==> src/rtl/div_pkg.sv <==
// Shared definitions for the restoring shift-subtract divider sequencer.
//   DEFAULT_WIDTH : default operand width (and iteration count)
//   state_t       : sequencer state encoding
package div_pkg;

    localparam int unsigned DEFAULT_WIDTH = 32;

    // The values are fixed so that every code above StDone is an unused encoding.
    typedef enum logic [3:0] {
        StIdle   = 4'd0,
        StClr    = 4'd1,
        StLoad   = 4'd2,
        StShift0 = 4'd3,
        StSub    = 4'd4,
        StSettle = 4'd5,
        StDecide = 4'd6,
        StCheck  = 4'd7,
        StDone   = 4'd8
    } state_t;

    // True for the states in which a divide is in progress.
    function automatic logic is_busy_state(input state_t s);
        return (s == StClr) || (s == StLoad) || (s == StShift0) || (s == StSub) ||
               (s == StSettle) || (s == StDecide) || (s == StCheck);
    endfunction

endpackage

==> src/rtl/divider_control.sv <==
// Sequencer for a restoring shift-subtract divider. It drives the controls of the
// remainder/quotient register and the add/sub select of the shared ALU. It runs WIDTH
// iterations of four cycles each and gives the CPU a start/busy/done handshake.
//   clk        : clock, rising edge
//   rst        : asynchronous active-high reset
//   start      : divide request, sampled in idle/done only
//   divisor    : divisor, zero-checked when start is sampled
//   rem_msb    : sign bit of the remainder register (valid after the subtract)
//   rem_rst    : one-cycle clear pulse to the remainder register
//   wrctrl     : load {0, dividend} into the remainder register
//   alu_sub    : ALU select, 1 = remainder - divisor, 0 = remainder + divisor
//   ozctrl     : quotient bit; 1 = difference kept, 0 = restore
//   ready_wait : final iteration, the register shifts the remainder back right
//   ready      : result valid (same as done)
//   busy       : divide in progress
//   done       : divide finished; held until the next accepted start
//   dz_err     : divisor was zero; valid with done
//   iter       : current iteration index
module divider_control
    import div_pkg::*;
#(
    parameter int unsigned WIDTH = DEFAULT_WIDTH,
    parameter int unsigned CNT_W = $clog2(WIDTH) + 1
) (
    input  logic             clk,
    input  logic             rst,
    input  logic             start,
    input  logic [WIDTH-1:0] divisor,
    input  logic             rem_msb,
    output logic             rem_rst,
    output logic             wrctrl,
    output logic             alu_sub,
    output logic             ozctrl,
    output logic             ready_wait,
    output logic             ready,
    output logic             busy,
    output logic             done,
    output logic             dz_err,
    output logic [CNT_W-1:0] iter
);

    state_t state_q;
    state_t state_d;

    logic last_iter;
    logic accept;
    logic div_zero;

    assign last_iter = (iter == CNT_W'(WIDTH - 1));
    assign accept    = start && ((state_q == StIdle) || (state_q == StDone));
    assign div_zero  = (divisor == '0);

    always_comb begin
        state_d = state_q;
        case (state_q)
            StIdle, StDone: begin
                if (start) begin
                    state_d = div_zero ? StDone : StClr;
                end
            end
            StClr:    state_d = StLoad;
            StLoad:   state_d = StShift0;
            StShift0: state_d = StSub;
            StSub:    state_d = StSettle;
            StSettle: state_d = StDecide;
            StDecide: state_d = StCheck;
            StCheck:  state_d = last_iter ? StDone : StSub;
            default:  state_d = StIdle;
        endcase
    end

    // Outputs are registered from the next state, so each one is a clean Moore
    // output of the state register. The sign of the difference is captured straight
    // into ozctrl/alu_sub on the SETTLE -> DECIDE edge; that register is the "neg" latch.
    always_ff @(posedge clk or posedge rst) begin
        if (rst) begin
            state_q    <= StIdle;
            rem_rst    <= 1'b0;
            wrctrl     <= 1'b0;
            alu_sub    <= 1'b0;
            ozctrl     <= 1'b0;
            ready_wait <= 1'b0;
            ready      <= 1'b0;
            busy       <= 1'b0;
            done       <= 1'b0;
            dz_err     <= 1'b0;
            iter       <= '0;
        end else begin
            state_q    <= state_d;
            rem_rst    <= (state_d == StClr);
            wrctrl     <= (state_d == StLoad);
            // In DECIDE a negative difference selects add, restoring the remainder.
            alu_sub    <= (state_d == StSub) || (state_d == StSettle) ||
                          ((state_d == StDecide) && !rem_msb);
            ozctrl     <= (state_d == StDecide) && !rem_msb;
            // iter does not change between DECIDE and CHECK, so it is valid here.
            ready_wait <= (state_d == StCheck) && last_iter;
            ready      <= (state_d == StDone);
            done       <= (state_d == StDone);
            busy       <= is_busy_state(state_d);

            if (accept) begin
                dz_err <= div_zero;
            end

            if (state_q == StShift0) begin
                iter <= '0;
            end else if ((state_q == StCheck) && !last_iter) begin
                iter <= iter + CNT_W'(1);
            end
        end
    end

endmodule

==> config.mk <==
export PLATFORM = ihp-sg13g2
export DESIGN_NAME = divider_control
export DESIGN_NICKNAME = d
export VERILOG_FILES = /design/src/rtl/div_pkg.sv /design/src/rtl/divider_control.sv
export SDC_FILE = /design/constraint.sdc
export NUM_CORES = 1
export LEC_CHECK = 0
export ABC_AREA = 1
export BUFFER_PORTS_ARGS = -buffer_cell sg13g2_buf_2
export CORE_MARGIN = 30
export CORE_UTILIZATION = 42
export CTS_CLUSTER_SIZE = 4
export DETAILED_ROUTE_END_ITERATION = 16
export PLACE_DENSITY = 0.8
export SYNTH_ARGS = -nofsm -noshare
export SYNTH_HDL_FRONTEND = slang
export SYNTH_SLANG_ARGS = --single-unit
export TNS_END_PERCENT = 20
==> constraint.sdc <==
create_clock -name clk -period 1.27 [get_ports clk]
set_clock_uncertainty 0.15 [all_clocks]
set_input_delay 0.3175 -clock clk [delete_from_list [all_inputs] [get_ports clk]]
set_output_delay 0.3175 -clock clk [all_outputs]
set_load 0.05 [all_outputs]
### Word level (Yosys, flattened, before mapping)

Index checks and enable logic that the tools add are counted.

* register bits: 18
* input bits: 36

* reductions and logical operators: 19
* $add $sub $neg: 1
* equal/unequal tests: 17
* multiplexer cells: 6

Operators by type and width (count)
* 4-bit by 3-bit equality test with 1-bit output (second input constant): 8
* 32-bit logical NOT: 1
* 4-bit one-hot mux with 8 select lines: 1
* 4-bit by 2-bit equality test with 1-bit output (second input constant): 4
* 4-bit 2-to-1 mux: 3
* 6-bit 2-to-1 mux: 2
* 1-bit logical OR: 9
* 4-bit by 1-bit equality test with 1-bit output (second input constant): 2
* 4-bit equality test (second input constant): 2
* 6-bit by 1-bit adder with 6-bit output (second input constant): 1
* 6-bit by 5-bit equality test with 1-bit output (second input constant): 1
* 1-bit logical AND: 4
* 4-bit logical NOT: 1
* 1-bit logical NOT: 2
* 2-bit nonzero test: 1
* 2-bit OR reduction: 1

### Logic depth before layout (Yosys ltp)

Gate-level depths: netlist of the first run.

* word-level depth: 11
* gate-level depth with buffers: 10
* depth with buffers taken out: 10

### Worst setup path after synthesis of the first run

No wires, ideal clock.

* kind: reg2reg
* start: register iter[0]
* end: register iter[0]
* slack: -0.090 ns
* arrival: 1.091 ns
* stages on the path, launching flop included: 9
* library setup time: 0.119 ns
* data required time: 1.001 ns
* cell sequence: dfrbpq_1 -> nand3_1 -> nor2b_2 -> nand4_1 -> nand2_1 -> nand2_2 -> nand3_1 -> nand2_1 -> nand2_1

* cells in the longest elaborated chain, start to end: 4
* elaborated cells between the ends (all ways): 7
* those cells by class: 1 x add/sub; 1 x eq/ne; 2 x mux; 3 x reduce/logical

Ends and longest elaborated chain
* start: declaration: RTL line divider_control.sv:39 `output logic [CNT_W-1:0] iter`
* start signal: assignment: RTL line divider_control.sv:109 `iter <= iter + CNT_W'(1);`
* branches (longest 4 deep; another with 6-bit by 1-bit adder with 6-bit output)

Several ways; the timed one is not identified. The select of a mux whose other input is x is not followed.
A chain may end at the register's enable or synchronous reset.

### Worst setup path in the final report of the first run

* start: register iter[2]
* end: register iter[2]

The elaborated chain is that of the path after synthesis.

==> key figures, run 1 <==
Status
  • Status: finished, violations left
  • Failing checks: setup timing

Global routing
  • Pin count of the biggest net entering global routing: 9
  • Total GRT Usage: 0.0412
  • First-pass GRT wire length: 6780 um
  • GRT busiest layer: Metal2
  • Global routing usage on Metal4: 0.00296
  • Overflow after GRT: 0
  • Initial antenna violation count: 0
  • Metal3 Track Usage GR: 0.0509
  • Metal2 usage: 0.120
  • Number of global-route vias before repair: around 1000

Layout
  • Final net count: 237
  • Post-route design area: around 2400 um^2
  • Post-route core utilization: 0.629
  • # fillers: 218
  • Antenna diodes: 0
  • Commonest non-fill, non-tap cell in the layout: buf_2
  • Share of cells above drive strength 1: 0.371
  • Commonest non-fill, non-tap cells in the layout: 55 x buf_2, 31 x nor2_1, 26 x nand2_1, 18 x inv_1, 17 x buf_1
  • Area growth syn-to-layout: 42.4%

Setup path
  • Max incr delay on CP: approximately 200 ps
  • Required time worst endpoint: ~1200 ps
  • Critical-path top delay cell: dfrbpq_2
  • Critical path launch point type: flop
  • CP dominant cell by count: nand2_2
  • Critical Path AT: between 1000 and 1500 ps
  • CP max FO: 6
  • Critical path endpoint category: flop
  • Crit Path Category: reg2reg
  • Cell Chain, Critical Path: nand3_1 > nor2b_2 > nand4_1 > nand2_1 > nand2_2 > nand3_1 > buf_4 > nand2_2 > nand2_2

Placement
  • DP Area: 2290 um^2
  • Hpwl dp: 3890 um
  • GP Congestion: 0.508
  • # port buffers: 50
  • DP Worst Slack: -181 ps

Timing
  • Max-slew headroom: 0.895
  • Number of hold violations in the final report: 0
  • FMAX: 768 MHz
  • Crit path time final: 1300 ps
  • Final Slew Violations: 0
  • Worst slew pin tran: 263 ps
  • Final setup vio count: 6
  • Pins over their fanout limit: 0
  • Setup WS post-layout: -31.7 ps
  • RSZ-0062 raised after global routing: yes
  • Post-Route Setup TNS: -104 ps
  • Final period util: 1.02

CTS
  • CTS root buffer: buf_2
  • Clock Sinks: 17
  • CTS buffer count: 5
  • CTS tree: built
  • Htree depth: 2
  • CTS Buffer Depth: 2
  • Worst-Skew Late Latency: around 190 ps
  • Hold Buf Count CTS: 0
  • Clk slew on worst S/H paths: 60 ps

Floorplanning
  • Die H: 123 um
  • Total die area: 15200 um^2
  • CORE AREA: 3800 um^2
  • Die width: 123 um
  • Ports: 51
  • Initial Util: 0.442
  • Tap cell count: 0
  • Site Rows: 16

Logic synthesis
  • Avg Inst Size Synth: 13.4 um^2
  • Post-synth net total: around 160
  • Cells after Synth: 125
  • Yosys warns: 1
  • Sequential area share after synthesis: 0.496
  • Seq cells post-synth: 17
  • Synth cell types: 18
  • Post-synthesis cell area: 1680 um^2

Flow run
  • Total of max-cap violations: 0

Detailed routing
  • Drt total wl: around 4700 um
  • Vias: 973
  • Drt drc: 0
  • Post-DR vias/cell: around 4.8
  • Pre-antenna DRT Iters: 4
  • WL per Instance: around 23 um
  • Starting DRT DRC Count: 71
  • Remaining antenna violation count: 0

Worst hold path
  • HP Class: in2reg

Pwr
  • PwrDens: just under 1000 nW/um^2
  • Static leakage: 98.7 nW
  • VDD IR max: approximately 0.012 V
power by group:
| group | internal, mW | total, mW | switching [mW] |
|---|---|---|---|
| combinational | 0.405 | 1.05 | 0.646 |
| clock | 0.0852 | 0.203 | 0.118 |
| sequential | 0.995 | 1.07 | 0.0702 |
| total | 1.49 | 2.32 | 0.834 |
state kept, by name, indices dropped and copies added (netlist names):
name and cells:
alu_sub 1, busy 1, dz_err 1, iter 6, ozctrl 1, ready_wait 1, rem_rst 1, state_q 4
wrctrl 1
path summary, 6_finish.rpt:
check,start,end,depth (start not counted),slack [ps]
hold / removal,rem_msb,ozctrl,2,120
setup / recovery,iter[2],iter[2],9,-30
hold reg to reg,state_q[0],ready_wait,1,160
max in group asynchronous,rst,ozctrl,3,450
min in group asynchronous,rst,dz_err,2,220
setup reg to reg,iter[2],iter[2],9,-30
repair_timing:
item | 4_1_cts | 5_1_grt
endpoints found under the setup margin | 5 | 7
pin swaps | 0 | 4
gates resized for setup | 2 | 7
setup buffers | 0 | 3
layout make-up:
class,instances,area (um^2),share of cell area
multi-input cells,92,777,0.324
flip-flops and latches,17,844,0.353
repair buffers,70,630,0.263
clock buffers,5,45.4,0.0190
clock inverters,3,16.3,0.00682
inverters,15,81.6,0.0341
cell families after synthesis:
| group | after synthesis | synth area share |
|---|---|---|
| compound gates | 6 | 0.0346 |
| buf+inv | 16 | 0.0529 |
| flops | 17 | 0.496 |
| simple gates | 86 | 0.417 |
synth_stat cells:
master    instances  area [um^2]
dfrbpq_1         17          833
nor2b_2           1         12.7
nand2_1          29          210
nand2_2           1         10.9
nor2_2            2         21.8
nor2b_1           1         9.07
buf_1             1         7.26
nand3_1           8         72.6
nor2_1           32          232
o21ai_1           3         27.2
nor3_1            5         45.4
nand2b_1          1         9.07
nand4_1           1         10.9
a21o_1            1         12.7
inv_1            15         81.6
a21oi_1           2         18.1
nor4_1            3         32.7
nor3_2            2         32.7
worst max-delay path: cells and delay by family, from the launching register on:
family,cells,cell delay (ps)
flip-flops,1,200
AND/OR/NAND/NOR,8,720
buffers and inverters,1,110
through the flow:
stage	instances	power, mW	hold WS [ps]
2_1_floorplan	125	1.66	129
3_3_place_gp	192	2.03	150
3_5_place_dp	192	2.06	149
4_1_cts	200	2.28	109
5_1_grt	202	2.44	108
6_report	202	2.32	125
per-layer routing:
layer / routed length, um / up-vias
Metal4: 111 / 0
Metal3: 1510 / 15
Metal2: 3060 / 400
Metal1: - / 558
Metal5: 0 / -
No activity file was read; power rests on OpenSTA's default activity.
==> run 2: changes to the inputs <==
--- a/config.mk
+++ b/config.mk
@@ -13,4 +13,5 @@
 export DETAILED_ROUTE_END_ITERATION = 16
 export PLACE_DENSITY = 0.8
+export SETUP_SLACK_MARGIN = 0.4
 export SYNTH_ARGS = -nofsm -noshare
 export SYNTH_HDL_FRONTEND = slang
==> constraint.sdc (replaced) <==
create_clock -name clk -period 1.27 [get_ports clk]
set_clock_uncertainty 0.15 [all_clocks]
set_input_delay 0.127 -clock clk [delete_from_list [all_inputs] [get_ports clk]]
set_output_delay 0.127 -clock clk [all_outputs]
set_load 0.05 [all_outputs]
==> run 2 against run 1 <==
Against the previous run:
- the run ends with hold timing, setup timing unresolved
- worst hold slack got worse by 200 ps
- critical path depth increased by 1
- die area is the same
- maximum frequency rose by 1.5%
- sequential power is essentially flat
- via count is 6.0% higher
- total power is 0.65% lower
- wire length is 1.3% higher
- worst setup slack better by 19 ps
- first-iteration DRC count down 23%
==> key figures, run 2 (synthesized netlist as in run 1, its figures left out) <==
Floorplanning
  • Site Rows: 16 (unchanged)
  • Ports: 51 (unchanged)
  • Tap cell count: 0 (unchanged)
  • Die width: 123 um (unchanged)
  • Initial Util: 0.442 (unchanged)
  • Die H: 123 um (unchanged)
  • CORE AREA: 3800 um^2 (unchanged)
  • Total die area: 15200 um^2 (unchanged)

Layout
  • # fillers: 210 (-3.7%)
  • Final net count: 238 (+0.42%)
  • Commonest non-fill, non-tap cells in the layout: 53 x buf_2, 31 x nor2_1, 19 x nand2_1, 18 x inv_1, 17 x buf_1
  • Regs by FF count: iter x6, state_q x4
  • Top reg by flops: iter
  • Area growth syn-to-layout: 46.0%
  • Share of cells above drive strength 1: 0.409 (+0.0376)
  • Commonest non-fill, non-tap cell in the layout: buf_2
  • Antenna diodes: 0 (unchanged)
  • Largest register FFs: 6 (unchanged)

Pwr
  • PwrDens: 939 nW/um^2 (-3.1%)
  • Sw frac: 0.366 (+0.00676)
  • Combinational power share: 0.447 (-0.006)
  • VDD IR max: 0.00801 V (-31%)
  • P_int: 1.46 mW (-1.7%)
  • Seq pwr share: 0.463 (+0.004)
  • Switching Power: 0.844 mW (+1.2%)
  • Static leakage: 97.8 nW (-0.82%)
  • Clock network power share: 0.090 (+0.002)

Timing
  • Min Hold Slack: -78.2 ps (-203 ps)
  • Worst slew pin tran: 225 ps (-37.2 ps)
  • Final setup vio count: 1 (-5)
  • Final period util: 1.01 (-0.0147)
  • Number of hold violations in the final report: 1 (+1)
  • Crit path time final: 1280 ps (-18.6 ps)
  • FMAX: 779 MHz (+1.5%)
  • RSZ-0062 raised after global routing: yes
  • Pins over their fanout limit: 0 (unchanged)
  • Setup WS post-layout: -13.1 ps (+18.6 ps)
  • Final Slew Violations: 0 (unchanged)
  • Max-slew headroom: 0.910 (+0.0148)

CTS
  • Clk slew on worst S/H paths: 60 ps (about the same)
  • CTS root buffer: buf_2
  • Worst-Skew Late Latency: 190 ps (about the same)
  • Clock Sinks: 17 (unchanged)
  • Htree depth: 2 (unchanged)
  • CTS tree: built
  • CTS buffer count: 5 (unchanged)
  • CTS Buffer Depth: 2 (unchanged)

Setup path
  • Cell Chain, Critical Path: nand3_1 > buf_1 > buf_1 > buf_1 > buf_1 > inv_1 > nor2_1 > nor3_1 > nand3_1 > nand2_2
  • CP dominant cell by count: buf_1
  • Worst reg2reg startpoint: iter[0]
  • Worst path bufs/invs: 5 (+4)
  • Critical Path AT: 1200 ps (-20 ps)
  • Critical path endpoint category: flop
  • Critical path launch point type: flop
  • Required time worst endpoint: 1180 ps (about the same)
  • Crit Path Category: reg2reg
  • Max incr delay on CP: 200 ps (about the same)
  • CP max FO: 2 (-4)
  • CP startpoint: iter[0]
  • CP top delay family: simple AND/OR/NAND/NOR gates
  • Critical-path top delay cell: dfrbpq_2

Global routing
  • Total GRT Usage: 0.0429 (+0.00169)
  • Initial antenna violation count: 0 (unchanged)
  • Pin count of the biggest net entering global routing: 9 (unchanged)
  • Number of global-route vias before repair: 1010 (+3.2%)
  • Overflow after GRT: 0 (unchanged)
  • First-pass GRT wire length: 7160 um (+5.5%)

Worst hold path
  • HP Class: in2reg
  • Hold_sp: rem_msb

Detailed routing
  • Remaining antenna violation count: 0 (unchanged)
  • Post-DR vias/cell: 5.08 (+5.4%)
  • Pre-antenna DRT Iters: 4 (unchanged)
  • Drt total wl: 4740 um (+1.3%)
  • Starting DRT DRC Count: 55 (-23%)
  • Drt drc: 0 (unchanged)
  • WL per Instance: 23.3 um (+0.83%)
  • Vias: 1031 (+6.0%)

Status
  • Status: finished, violations left
  • Failing checks: hold timing, setup timing

Flow run
  • Total of max-cap violations: 0 (unchanged)

Placement
  • Hpwl dp: 3930 um (+0.94%)
  • # port buffers: 50 (unchanged)
  • GP Congestion: 0.499 (-1.8%)
  • DP Worst Slack: 22.5 ps (+203 ps)
==> run 2: cell count changes in the layout (fill, tap and decap cells not counted) <==
cell,previous run,this run
buf_4,2,4
nand2_2,4,11
nand2_1,26,19
buf_2,55,53
buf_8,1,2
==> run 2: power by group through the flow <==
stage	registers [mW]	logic [mW]	clock network, mW
after floorplan	1.29	0.366	0
after global placement	1.07	0.887	0
after detailed placement	1.07	0.910	0
after CTS	1.06	0.973	0.217
after global routing	1.08	1.12	0.236
final	1.07	1.03	0.208
==> run 2: worst reg2reg max path, stage delays in order, from the launching register on <==
cell      delay, ps
dfrbpq_2        200
nand3_1         140
buf_1           110
buf_1            70
buf_1            60
buf_1            60
inv_1            40
nor2_1           30
nor3_1          110
nand3_1         140
nand2_2          60
==> run 2: worst paths after layout <==
check,end,slack [ps],depth (start not counted)
worst max-delay path,iter[3],-10,10
worst min-delay path,ozctrl,-80,2
worst max register to register,iter[3],-10,10
worst min register to register,iter[3],160,2
max in group asynchronous,iter[4],610,3
min in group asynchronous,dz_err,170,2
==> run 2: final cells by class <==
type / instances / area, um^2 / area share
Clock inverter: 3 / 16.3 / 0.00666
Timing Repair Buffer: 71 / 664 / 0.271
Clock buffer: 5 / 45.4 / 0.0185
Multi-Input combinational cell: 92 / 802 / 0.327
Sequential cell: 17 / 844 / 0.344
Inverter: 15 / 81.6 / 0.0333
==> run 2: through the flow <==
stage          power [mW]   util  TNS, ps  instances  cell area (um^2)
2_1_floorplan        1.66      -        0        125              1690
3_3_place_gp         1.96  0.590        0        188              2240
6_report             2.30  0.645    -13.1        203              2450
3_5_place_dp         1.99  0.590        0        188              2240
5_1_grt              2.43  0.645     -567        203              2450
4_1_cts              2.25  0.626        0        203              2380
==> run 2: what timing repair did <==
item	in CTS	in global routing
setup endpoints to repair	20	23
resized for setup	7	16
hold endpoints to repair	2	2
cloned	0	0
pin swaps	2	2
setup buffers	7	0
==> run 2: metal layers <==
| metal | routed length, um | share of wire | track usage |
|---|---|---|---|
| Metal2 | 3110 | 0.66 | 0.130 |
| Metal3 | 1520 | 0.32 | 0.0509 |
| Metal4 | 113 | 0.024 | 0 |
| Metal5 | 0 | 0 | 0 |
==> run 3: changes to the inputs <==
ABC_AREA = 0   (was 1)
CORE_AREA = 30 30 93 96   (was unset)
CORE_MARGIN = unset   (was 30)
CORE_UTILIZATION = unset   (was 42)
DIE_AREA = 0 0 123 126   (was unset)
PLACE_DENSITY = 0.77   (was 0.8)
==> run 3 against run 2 <==
Against the previous run:
- the flow now finishes without violations
- total power is 7.7% lower
- worst setup slack better by 290 ps
- non-clock buffer count is 6 higher
- die area is 2.0% higher
- global-route usage is 0.060 points lower
- area after synthesis is 9.7% lower
- critical path depth is 6 lower
- sequential share of layout area is 2.7 points higher
- highest routed layer unchanged
==> key figures, run 3 <==
Status
  • Status: finished clean

Setup path
  • CP max FO: 3 (+1)
  • Critical path launch point type: flop
  • Critical path endpoint category: flop
  • Crit Path Category: reg2reg
  • Worst path bufs/invs: 0 (-5)
  • Cell Chain, Critical Path: nand3b_1 > or3_1 > o21ai_1 > o21ai_1
  • CP top delay family: simple AND/OR/NAND/NOR gates
  • Max incr delay on CP: 200 ps (about the same)
  • CP dominant cell by count: o21ai_1
  • Critical Path AT: 910 ps (-290 ps)
  • Critical-path top delay cell: or3_1
  • Required time worst endpoint: 1190 ps (about the same)
  • Internal reg-to-reg setup slack: 280 ps (+290 ps)

Pwr
  • PwrDens: 930 nW/um^2 (-1.0%)
  • Sw frac: 0.354 (-0.0124)
  • Static leakage: 119 nW (+22%)
  • Switching Power: 0.753 mW (-11%)
  • Combinational power share: 0.405 (-0.042)
  • VDD IR max: 0.00830 V (+3.7%)
  • Clock network power share: 0.099 (+0.009)
  • Seq pwr share: 0.496 (+0.033)
  • P_int: 1.37 mW (-5.9%)
  • Final Total Pwr: 2.13 mW (-7.7%)

Logic synthesis
  • Synth top area cells: dfrbpq_1 55%, nor4_1 7.2%, o21ai_1 6.0%, a21oi_1 5.4%, nor2_1 4.8%
  • Yosys warns: 1 (unchanged)
  • Post-synthesis cell area: 1520 um^2 (-9.7%)
  • Commonest cells in the netlist: 17 x dfrbpq_1, 10 x nor2_1, 10 x nor4_1, 10 x o21ai_1, 9 x a21oi_1
  • Avg Inst Size Synth: 16.3 um^2 (+21%)
  • Top-area cell type share of the netlist area: 0.549 (+0.0534)
  • Synth cell types: 21 (+3)
  • Cells after Synth: 93 (-26%)
  • Area leader, netlist: dfrbpq_1
  • Count leader, synth: dfrbpq_1
  • Sequential area share after synthesis: 0.549 (+0.0534)
  • Post-synth net total: 129 (-20%)
  • Ys flop type: dfrbpq_1
  • Seq cells post-synth: 17 (unchanged)

Floorplanning
  • Ports: 51 (unchanged)
  • CORE AREA: 4010 um^2 (+5.4%)
  • Initial Util: 0.378 (-0.0635)
  • Total die area: 15500 um^2 (+2.0%)
  • Tap cell count: 0 (unchanged)
  • Die H: 126 um (+2.2%)
  • Site Rows: 17 (+1)
  • Die width: 123 um (-0.20%)

CTS
  • Clk slew on worst S/H paths: 50 ps (about the same)
  • Htree depth: 2 (unchanged)
  • CTS buffer count: 5 (unchanged)
  • Worst-Skew Late Latency: 190 ps (about the same)
  • CTS root buffer: buf_2
  • CTS tree: built
  • Clock Sinks: 17 (unchanged)
  • CTS Buffer Depth: 2 (unchanged)

Placement
  • Hpwl dp: 3720 um (-5.3%)
  • GP Congestion: 0.615 (+23%)
  • # port buffers: 50 (unchanged)
  • DP Area: 1990 um^2 (-11%)

Detailed routing
  • Drt total wl: 4840 um (+2.3%)
  • Drt drc: 0 (unchanged)
  • Remaining antenna violation count: 0 (unchanged)
  • Vias: 960 (-6.9%)
  • Post-DR vias/cell: 5.45 (+7.4%)
  • WL per Instance: 27.5 um (+18%)
  • Pre-antenna DRT Iters: 4 (unchanged)
  • Starting DRT DRC Count: 90 (+64%)

Layout
  • Largest register FFs: 6 (unchanged)
  • Commonest non-fill, non-tap cells in the layout: 56 x buf_2, 23 x buf_1, 11 x inv_1, 10 x o21ai_1
  • Commonest non-fill, non-tap cell in the layout: buf_2
  • Area growth syn-to-layout: 50.7%
  • Post-route core utilization: 0.570 (-0.0749)
  • Storage element area: 847 um^2 (+0.43%)
  • Post-route design area: 2290 um^2 (-6.8%)
  • Final net count: 211 (-11%)
  • Top reg by flops: iter
  • Antenna diodes: 0 (unchanged)
  • # fillers: 235 (+12%)
  • Multi-input gate area: 659 um^2 (-18%)
  • Share of cells above drive strength 1: 0.415 (+0.00591)
  • Regs by FF count: iter x6, state_q x4

Timing
  • RSZ-0062 raised after global routing: yes
  • Worst slew pin tran: 218 ps (-7.66 ps)
  • Max-slew headroom: 0.913 (+0.00306)
  • Min Hold Slack: 60.4 ps (+139 ps)
  • Post-Route Setup TNS: 0 ps (+13.1 ps)
  • FMAX: 1010 MHz (+29%)
  • Final Slew Violations: 0 (unchanged)
  • Final period util: 0.782 (-0.229)
  • Pins over their fanout limit: 0 (unchanged)
  • Crit path time final: 993 ps (-290 ps)
  • Number of hold violations in the final report: 0 (-1)
  • Final setup vio count: 0 (-1)

Global routing
  • Total GRT Usage: 0.0423 (-0.000596)
  • First-pass GRT wire length: 6880 um (-3.9%)
  • Pin count of the biggest net entering global routing: 8 (-1)
  • Number of global-route vias before repair: 970 (-4.0%)
  • Initial antenna violation count: 0 (unchanged)
  • Overflow after GRT: 0 (unchanged)

Flow run
  • Total of max-cap violations: 0 (unchanged)

Worst hold path
  • HP Class: in2reg
[run 3: worst min-delay path, delay by kind of cell]
kind	cells	cell delay, ps
buffers and inverters	1	70
AO/OA/AOI/OAI	1	80
AND/OR/NAND/NOR	2	80
[run 3: cells by family (layout without fill, tap and decap cells)]
group                     Yosys count  after routing  synth area share
and+or+nand+nor                    44             44             0.269
DFF                                17             17             0.549
AOI/OAI and AO/OA                  21             21             0.129
xor gates and xnor gates            1              1           0.00957
buffers and inverters              10             93            0.0431
[run 3: power groups by stage]
stage	combinational, mW	clock, mW	sequential, mW
after floorplan	0.294	0	1.25
after global placement	0.655	0	1.09
after detailed placement	0.669	0	1.10
after CTS	0.842	0.213	1.05
after global routing	0.941	0.239	1.06
final	0.861	0.210	1.05
[run 3: area by class of cell]
class                   count  share of cell area
flip-flops and latches     17               0.371
repair buffers             77               0.295
multi-input cells          66               0.288
clock buffers               5              0.0198
inverters                   8              0.0190
clock inverters             3             0.00714
[run 3: worst paths after layout]
kind / depth (start not counted) / startpoint / to
max in group asynchronous: 3 / rst / state_q[0]
setup reg to reg: 4 / iter[5] / busy
hold / removal: 4 / start / dz_err
hold reg to reg: 1 / dz_err / dz_err
min in group asynchronous: 2 / rst / busy
setup / recovery: 4 / iter[5] / busy
[run 3: timing repair]
action                                  CTS  global route
gates resized for setup                  12             2
endpoints found under the setup margin   18            23
setup buffers                            19             2
pin swaps                                 8             4
hold buffers                              1             0
endpoints found under the hold margin     1             0
[run 3: metal layers]
layer | track usage | vias up | wire [um]
Metal2 | 0.0956 | 427 | 2240
Metal3 | 0.0738 | 22 | 2470
Metal5 | 0 | - | 0
Metal4 | 0.00269 | 0 | 131
Metal1 | - | 511 | -
[run 3: through the flow]
| step | setup slack [ps] | std cells |
|---|---|---|
| 2_1_floorplan | 143 | 93 |
| 3_3_place_gp | 157 | 146 |
| 3_5_place_dp | 133 | 146 |
| 4_1_cts | 292 | 174 |
| 5_1_grt | 200 | 176 |
| 6_report | 277 | 176 |
